<file path="src/rtl/rs_age_issue_pkg.sv">
// Dispatch constants shared by the reservation-station files. The DP_NUM_WIDTH
// and DP_NUM macros come from constants.vh when present; otherwise they fall back here.
`ifndef DP_NUM_WIDTH
`define DP_NUM_WIDTH 2
`endif
`ifndef DP_NUM
`define DP_NUM 2
`endif

package rs_age_issue_pkg;
  localparam int DP_NUM   = `DP_NUM;
  localparam int DP_NUM_W = `DP_NUM_WIDTH;
  localparam int SRC_NUM  = 2;
endpackage

</file>
<file path="src/rtl/rs_oldest_sel.sv">
// Issue picker: oldest eligible entry from the age matrix when RS_AGE_ORDER_EN is
// defined, otherwise (and as a fallback) the lowest-index eligible entry.
module rs_oldest_sel
  import rs_age_issue_pkg::*;
#(
  parameter int ENT_NUM = 8,
  parameter int ENT_SEL = 3
) (
  input  logic [ENT_NUM-1:0]         i_elig,
`ifdef RS_AGE_ORDER_EN
  input  logic [ENT_NUM*ENT_NUM-1:0] i_age,
`endif
  output logic                       o_vld,
  output logic [ENT_SEL-1:0]         o_sel
);

  logic [ENT_NUM-1:0] w_cand;
  logic [ENT_NUM-1:0] w_pick;

`ifdef RS_AGE_ORDER_EN
  // Row i holds the entries older than i; a candidate has no older eligible peer.
  always_comb begin
    w_cand = '0;
    for (int i = 0; i < ENT_NUM; i++) begin
      w_cand[i] = i_elig[i] && !(|(i_age[i*ENT_NUM +: ENT_NUM] & i_elig));
    end
  end
`else
  assign w_cand = i_elig;
`endif

  assign w_pick = (|w_cand) ? w_cand : i_elig;

  always_comb begin
    o_vld = |i_elig;
    o_sel = '0;
    for (int i = ENT_NUM - 1; i >= 0; i--) begin
      if (w_pick[i]) o_sel = ENT_SEL'(i);
    end
  end

endmodule

</file>
<file path="src/rtl/rs_age_issue.sv">
// Reservation station: two-slot dispatch, tag wakeup with same-cycle bypass and a
// stall-stable issue port. RS_AGE_ORDER_EN selects oldest-first issue via an age matrix.
module rs_age_issue
  import rs_age_issue_pkg::*;
#(
  parameter int ENT_NUM = 8,
  parameter int ENT_SEL = 3,
  parameter int TAG_W   = 6,
  parameter int DATA_W  = 32,
  parameter int WB_NUM  = 2
) (
  input  logic                            clk,
  input  logic                            rst,
  input  logic                            i_dp_vld,
  input  logic [`DP_NUM_WIDTH-1:0]        i_req_num,
  input  logic [DP_NUM*DATA_W-1:0]        i_dp_data,
  input  logic [DP_NUM*SRC_NUM*TAG_W-1:0] i_dp_tag,
  input  logic [DP_NUM*SRC_NUM-1:0]       i_dp_rdy,
  output logic                            o_allocable,
  input  logic [WB_NUM-1:0]               i_wb_vld,
  input  logic [WB_NUM*TAG_W-1:0]         i_wb_tag,
  output logic                            o_issue_vld,
  input  logic                            i_issue_rdy,
  output logic [ENT_SEL-1:0]              o_issue_sel,
  output logic [DATA_W-1:0]               o_issue_data,
  input  logic                            i_flush,
  output logic [ENT_SEL:0]                o_busy_cnt
);

  logic [ENT_NUM-1:0] r_busy, r_rdy1, r_rdy2;
  logic [TAG_W-1:0]   r_tag1 [ENT_NUM];
  logic [TAG_W-1:0]   r_tag2 [ENT_NUM];
  logic [DATA_W-1:0]  r_data [ENT_NUM];
  logic [ENT_SEL:0]   r_busy_cnt;
  logic               r_hold;
  logic [ENT_SEL-1:0] r_hold_sel;

  logic [ENT_NUM-1:0] w_busy_nxt, w_rdy1_nxt, w_rdy2_nxt, w_elig;
  logic [ENT_SEL:0]   w_free_cnt, w_cnt_nxt, w_req_ext;
  logic               w_slot1_ok, w_slot2_ok;
  logic [ENT_SEL-1:0] w_slot1_idx, w_slot2_idx;
  logic               w_dp_go, w_dp_two, w_issue_fire, w_pick_vld;
  logic [ENT_SEL-1:0] w_pick_sel, w_sel;
  logic [TAG_W-1:0]   w_s1t1, w_s1t2, w_s2t1, w_s2t2;

  function automatic logic f_wb_hit(input logic [TAG_W-1:0] tag,
                                    input logic [WB_NUM-1:0] vld,
                                    input logic [WB_NUM*TAG_W-1:0] tags);
    f_wb_hit = 1'b0;
    for (int k = 0; k < WB_NUM; k++) begin
      if (vld[k] && (tags[k*TAG_W +: TAG_W] == tag)) f_wb_hit = 1'b1;
    end
  endfunction

  assign w_s1t1 = i_dp_tag[0*TAG_W +: TAG_W];
  assign w_s1t2 = i_dp_tag[1*TAG_W +: TAG_W];
  assign w_s2t1 = i_dp_tag[2*TAG_W +: TAG_W];
  assign w_s2t2 = i_dp_tag[3*TAG_W +: TAG_W];

  // Free-slot search sees only the registered busy vector, so same-cycle issue never frees a slot.
  always_comb begin
    w_free_cnt  = '0;
    w_slot1_ok  = 1'b0;
    w_slot2_ok  = 1'b0;
    w_slot1_idx = '0;
    w_slot2_idx = '0;
    for (int i = 0; i < ENT_NUM; i++) begin
      w_free_cnt = w_free_cnt + {{ENT_SEL{1'b0}}, ~r_busy[i]};
      if (!r_busy[i]) begin
        if (!w_slot1_ok) begin
          w_slot1_ok  = 1'b1;
          w_slot1_idx = ENT_SEL'(i);
        end else if (!w_slot2_ok) begin
          w_slot2_ok  = 1'b1;
          w_slot2_idx = ENT_SEL'(i);
        end
      end
    end
  end

  assign w_req_ext   = (ENT_SEL+1)'(i_req_num);
  assign o_allocable = (w_free_cnt >= w_req_ext);
  assign w_dp_go     = i_dp_vld && o_allocable && (i_req_num != '0) && !i_flush;
  assign w_dp_two    = w_dp_go && (i_req_num >= DP_NUM_W'(DP_NUM));

  assign w_elig = r_busy & r_rdy1 & r_rdy2;

  always_comb begin
    w_busy_nxt = r_busy;
    w_rdy1_nxt = r_rdy1;
    w_rdy2_nxt = r_rdy2;
    for (int i = 0; i < ENT_NUM; i++) begin
      if (r_busy[i] && f_wb_hit(r_tag1[i], i_wb_vld, i_wb_tag)) w_rdy1_nxt[i] = 1'b1;
      if (r_busy[i] && f_wb_hit(r_tag2[i], i_wb_vld, i_wb_tag)) w_rdy2_nxt[i] = 1'b1;
    end
    if (w_issue_fire) w_busy_nxt[w_sel] = 1'b0;
    if (w_dp_go) begin
      w_busy_nxt[w_slot1_idx] = 1'b1;
      w_rdy1_nxt[w_slot1_idx] = i_dp_rdy[0] | f_wb_hit(w_s1t1, i_wb_vld, i_wb_tag);
      w_rdy2_nxt[w_slot1_idx] = i_dp_rdy[1] | f_wb_hit(w_s1t2, i_wb_vld, i_wb_tag);
    end
    if (w_dp_two && w_slot2_ok) begin
      w_busy_nxt[w_slot2_idx] = 1'b1;
      w_rdy1_nxt[w_slot2_idx] = i_dp_rdy[2] | f_wb_hit(w_s2t1, i_wb_vld, i_wb_tag);
      w_rdy2_nxt[w_slot2_idx] = i_dp_rdy[3] | f_wb_hit(w_s2t2, i_wb_vld, i_wb_tag);
    end
    if (i_flush) w_busy_nxt = '0;
    w_cnt_nxt = '0;
    for (int i = 0; i < ENT_NUM; i++) begin
      w_cnt_nxt = w_cnt_nxt + {{ENT_SEL{1'b0}}, w_busy_nxt[i]};
    end
  end

  always_ff @(posedge clk) begin
    if (rst) begin
      r_busy     <= '0;
      r_rdy1     <= '0;
      r_rdy2     <= '0;
      r_busy_cnt <= '0;
      r_hold     <= 1'b0;
      r_hold_sel <= '0;
    end else begin
      r_busy     <= w_busy_nxt;
      r_rdy1     <= w_rdy1_nxt;
      r_rdy2     <= w_rdy2_nxt;
      r_busy_cnt <= w_cnt_nxt;
      r_hold     <= o_issue_vld && !i_issue_rdy;
      r_hold_sel <= w_sel;
    end
  end

  always_ff @(posedge clk) begin
    if (w_dp_go) begin
      r_tag1[w_slot1_idx] <= w_s1t1;
      r_tag2[w_slot1_idx] <= w_s1t2;
      r_data[w_slot1_idx] <= i_dp_data[0 +: DATA_W];
    end
    if (w_dp_two && w_slot2_ok) begin
      r_tag1[w_slot2_idx] <= w_s2t1;
      r_tag2[w_slot2_idx] <= w_s2t2;
      r_data[w_slot2_idx] <= i_dp_data[DATA_W +: DATA_W];
    end
  end

`ifdef RS_AGE_ORDER_EN
  logic [ENT_NUM-1:0]         r_age     [ENT_NUM];
  logic [ENT_NUM-1:0]         w_age_nxt [ENT_NUM];
  logic [ENT_NUM*ENT_NUM-1:0] w_age_flat;

  // A newly written entry is younger than everything: clear its column, load its row.
  always_comb begin
    w_age_flat = '0;
    for (int i = 0; i < ENT_NUM; i++) begin
      w_age_nxt[i] = r_age[i];
      if (w_dp_go) w_age_nxt[i][w_slot1_idx] = 1'b0;
      if (w_dp_two && w_slot2_ok) w_age_nxt[i][w_slot2_idx] = 1'b0;
      w_age_flat[i*ENT_NUM +: ENT_NUM] = r_age[i];
    end
    if (w_dp_go) w_age_nxt[w_slot1_idx] = r_busy;
    if (w_dp_two && w_slot2_ok) w_age_nxt[w_slot2_idx] = r_busy | (ENT_NUM'(1) << w_slot1_idx);
  end

  always_ff @(posedge clk) begin
    for (int i = 0; i < ENT_NUM; i++) begin
      if (rst) r_age[i] <= '0;
      else     r_age[i] <= w_age_nxt[i];
    end
  end
`endif

  rs_oldest_sel #(
    .ENT_NUM (ENT_NUM),
    .ENT_SEL (ENT_SEL)
  ) u_oldest_sel (
    .i_elig (w_elig),
`ifdef RS_AGE_ORDER_EN
    .i_age  (w_age_flat),
`endif
    .o_vld  (w_pick_vld),
    .o_sel  (w_pick_sel)
  );

  // A stalled grant is pinned; the pinned entry stays eligible until it issues or is flushed.
  assign w_sel        = r_hold ? r_hold_sel : w_pick_sel;
  assign o_issue_vld  = w_pick_vld && !i_flush;
  assign o_issue_sel  = o_issue_vld ? w_sel : '0;
  assign o_issue_data = o_issue_vld ? r_data[w_sel] : '0;
  assign w_issue_fire = o_issue_vld && i_issue_rdy;
  assign o_busy_cnt   = r_busy_cnt;

endmodule
</file>
<file path="config.mk">
export PLATFORM = ihp-sg13g2
export DESIGN_NAME = rs_age_issue
export DESIGN_NICKNAME = d
export VERILOG_FILES = /design/src/rtl/rs_age_issue_pkg.sv /design/src/rtl/rs_oldest_sel.sv /design/src/rtl/rs_age_issue.sv
export SDC_FILE = /design/constraint.sdc
export NUM_CORES = 1
export LEC_CHECK = 0
export BUFFER_PORTS_ARGS = -buffer_cell sg13g2_buf_2
export CAP_MARGIN = 20
export CORE_UTILIZATION = 62
export DETAILED_ROUTE_END_ITERATION = 10
export PLACE_DENSITY = 0.83
export SETUP_SLACK_MARGIN = 0.2
export SKIP_CTS_REPAIR_TIMING = 1
export SYNTH_ARGS = -nofsm -noshare
export SYNTH_HDL_FRONTEND = slang
export SYNTH_SLANG_ARGS = --single-unit
</file>
<file path="constraint.sdc">
create_clock -name clk -period 5.1 [get_ports clk]
set_input_delay 1.02 -clock clk [delete_from_list [all_inputs] [get_ports clk]]
set_output_delay 1.02 -clock clk [all_outputs]
set_load 0.02 [all_outputs]
</file>
==> impl_metrics.env <==
export IMPL_die_area_um2=88600
export IMPL_cts_tree="built"
export IMPL_n_antenna_cell=0
export IMPL_finClkSkew_ps=9.05
export IMPL_synth_area_mux_share_pct=7.96
export IMPL_preCtsSetupSlack_ps=1450
export IMPL_required_ps=4080
export IMPL_place_congestion=0.538
export IMPL_final_util_pct=71.1
export IMPL_h_tree_depth=3
export IMPL_crit_path_start_kind="flip-flop"
export IMPL_setup_viol=0
export IMPL_drt_wl_total_mm=105
export IMPL_hold_viol=0
export IMPL_ant_nets=0
export IMPL_syn_to_final_growth_pct=13.7
export IMPL_die_width_um=298
export IMPL_synthFlopType="dfrbpq_1"
export IMPL_maxSlewHeadroom_pct=69.1
export IMPL_path_max_fanout=8
export IMPL_synth_comb_area_leader="simple AND/OR/NAND/NOR gates"
export IMPL_dp_hpwl_mm=80.5
export IMPL_grt_pass1_vias=21100
export IMPL_min_path_type="reg2reg"
export IMPL_seq_area_frac_synth_pct=44.0
export IMPL_n_tap_cell=0
export IMPL_worst_pin_slew_ps=776
export IMPL_synth_cell_types=40
export IMPL_drv_fanout=0
export IMPL_io_pins=154
export IMPL_p_leak_nw=1530
export IMPL_critPathArrivalTime_ps=2690
export IMPL_coreArea_um2=68400
export IMPL_dr_pass1_iters=5
export IMPL_layout_drive_gt1_share_pct=7.07
export IMPL_vdd_drop_max_mv=3.36
export IMPL_antenna_found_initial=0
export IMPL_cts_clk_slew_worst_paths_ps=30
export IMPL_grt_pass1_wl_mm=159
export IMPL_rows=69
export IMPL_endpoint_kind="output port"
export IMPL_ys_ff_latch=384
export IMPL_fillers=3071
export IMPL_drtIter0Drc=1860
export IMPL_p_per_area_nw_per_um2=162
export IMPL_layout_common_cells="413 x nand2_1, 384 x dfrbpq_1, 384 x tiehi"
export IMPL_routed_via_density=6.78
export IMPL_port_buffers=153
export IMPL_start_util_pct=62.5
export IMPL_grt_total_usage_pct=15.2
export IMPL_drc=0
export IMPL_cts_sink_count=384
export IMPL_setup_ws_ps=1390
export IMPL_drv_cap=0
export IMPL_syn_avg_cell_area_um2=15.9
export IMPL_multi_input_area_um2=20800
export IMPL_syn_cell_area_um2=42700
export IMPL_final_common_cell="nand2_1"
export IMPL_grt_overflow=0
export IMPL_clock_latency_ps=330
export IMPL_cts_buffer_depth=3
export IMPL_root_buffer="buf_8"
export IMPL_status="completed"
export IMPL_cts_made_buffers=57
export IMPL_synth_simple_area_share_pct=17.5
export IMPL_fin_crit_ps=3710
export IMPL_synth_xor_area_share_pct=8.42
export IMPL_post_drt_wl_per_cell_um=32.5
export IMPL_path_class="reg2out"
export IMPL_synth_compound_area_share_pct=14.8
export IMPL_fin_tns_setup_ps=0
export IMPL_rsz0062_at_grt="false"
export IMPL_grt_max_degree=9
export IMPL_seqCellArea_um2=18800
export IMPL_drv_slew=0
export IMPL_yosys_warnings=1
export IMPL_die_h_um=298
export IMPL_synth_cells=2683
export IMPL_num_vias=21900
export IMPL_num_nets_final=3341
export IMPL_period_share_pct=72.8
export IMPL_fmax_mhz=269
[routing by layer]
layer | vias up | global-route usage (%) | wire, µm
Metal4 | 55 | 1.24 | 8970
Metal2 | 10200 | 37.1 | 49300
Metal5 | - | 0 | 501
Metal1 | 10300 | - | -
Metal3 | 1348 | 24.0 | 46200
[state kept, by name, summed over array words and instances, names as in the netlist]
| name | flops |
|---|---|
| r_data | 256 |
| r_tag1 | 48 |
| r_tag2 | 48 |
| r_busy | 8 |
| r_rdy1 | 8 |
| r_rdy2 | 8 |
| o_busy_cnt | 4 |
| r_hold_sel | 3 |
| r_hold | 1 |
[cell type report]
type	instances	share of cell area, %
multi-input combinational	1902	42.8
timing repair buffer	442	7.19
inverter	57	0.650
sequential	384	38.7
tie	384	5.74
clock buffer	57	4.92
[synthesized netlist by cell type, types with 20 or more instances]
cell type | instances | area share, %
a22oi_1 | 214 | 5.4
and2_1 | 109 | 2.3
nor2_1 | 152 | 2.6
nand2_1 | 413 | 7.0
xnor2_1 | 124 | 4.2
nor4_1 | 52 | 1.3
inv_1 | 56 | 0.71
nand4_1 | 55 | 1.4
nor2b_1 | 24 | 0.51
a21oi_1 | 273 | 5.8
nand2b_1 | 20 | 0.42
o21ai_1 | 122 | 2.6
mux2_1 | 53 | 2.3
dfrbpq_1 | 384 | 44
mux4_1 | 64 | 5.7
buf_2 | 21 | 0.45
xor2_1 | 124 | 4.2
buf_1 | 292 | 5.0
[stage by stage]
| step | total power (W) | hold slack [ps] | area (µm²) | std cells |
|---|---|---|---|---|
| floorplan | 0.00529 | 260 | 45500 | 3066 |
| global placement | 0.00545 | 269 | 46200 | 3169 |
| detailed placement | 0.00550 | 275 | 46200 | 3169 |
| CTS | 0.00784 | 282 | 48600 | 3226 |
| global route | 0.00807 | 293 | 48600 | 3226 |
| finish | 0.00788 | 282 | 48600 | 3226 |
[worst max-delay path: stages, from the launching register on]
cell and delay (ps):
dfrbpq_1 230, nand3_1 230, a221oi_1 200, o21ai_1 140, nand2_1 230, buf_1 320
buf_1 410, mux4_1 340, nand2_1 50, a21oi_1 80, buf_2 120
[logic make-up after synthesis]
kind of cell | after synthesis
AO/OA/AOI/OAI | 639
XOR/XNOR | 248
buffers and inverters | 396
flip-flops | 384
multiplexers | 117
other | 1
AND/OR/NAND/NOR | 898
[path summary, 6_finish.rpt]
path / from / cells after the start / slack (ps) / end
worst min register to register: r_data[7][30] / 2 / 280 / r_data[7][30]
worst min-delay path: r_data[7][30] / 2 / 280 / r_data[7][30]
worst max-delay path: r_busy[6] / 10 / 1390 / o_issue_data[11]
worst max register to register: r_busy[5] / 17 / 1760 / o_busy_cnt[1]
[where the power goes]
group	internal, W	switching, W	total (W)
combinational	0.000384	0.000384	0.000769
clock	0.00149	0.000881	0.00237
sequential	0.00456	0.000176	0.00473
Note: power is estimated with default switching activity, not from simulation.
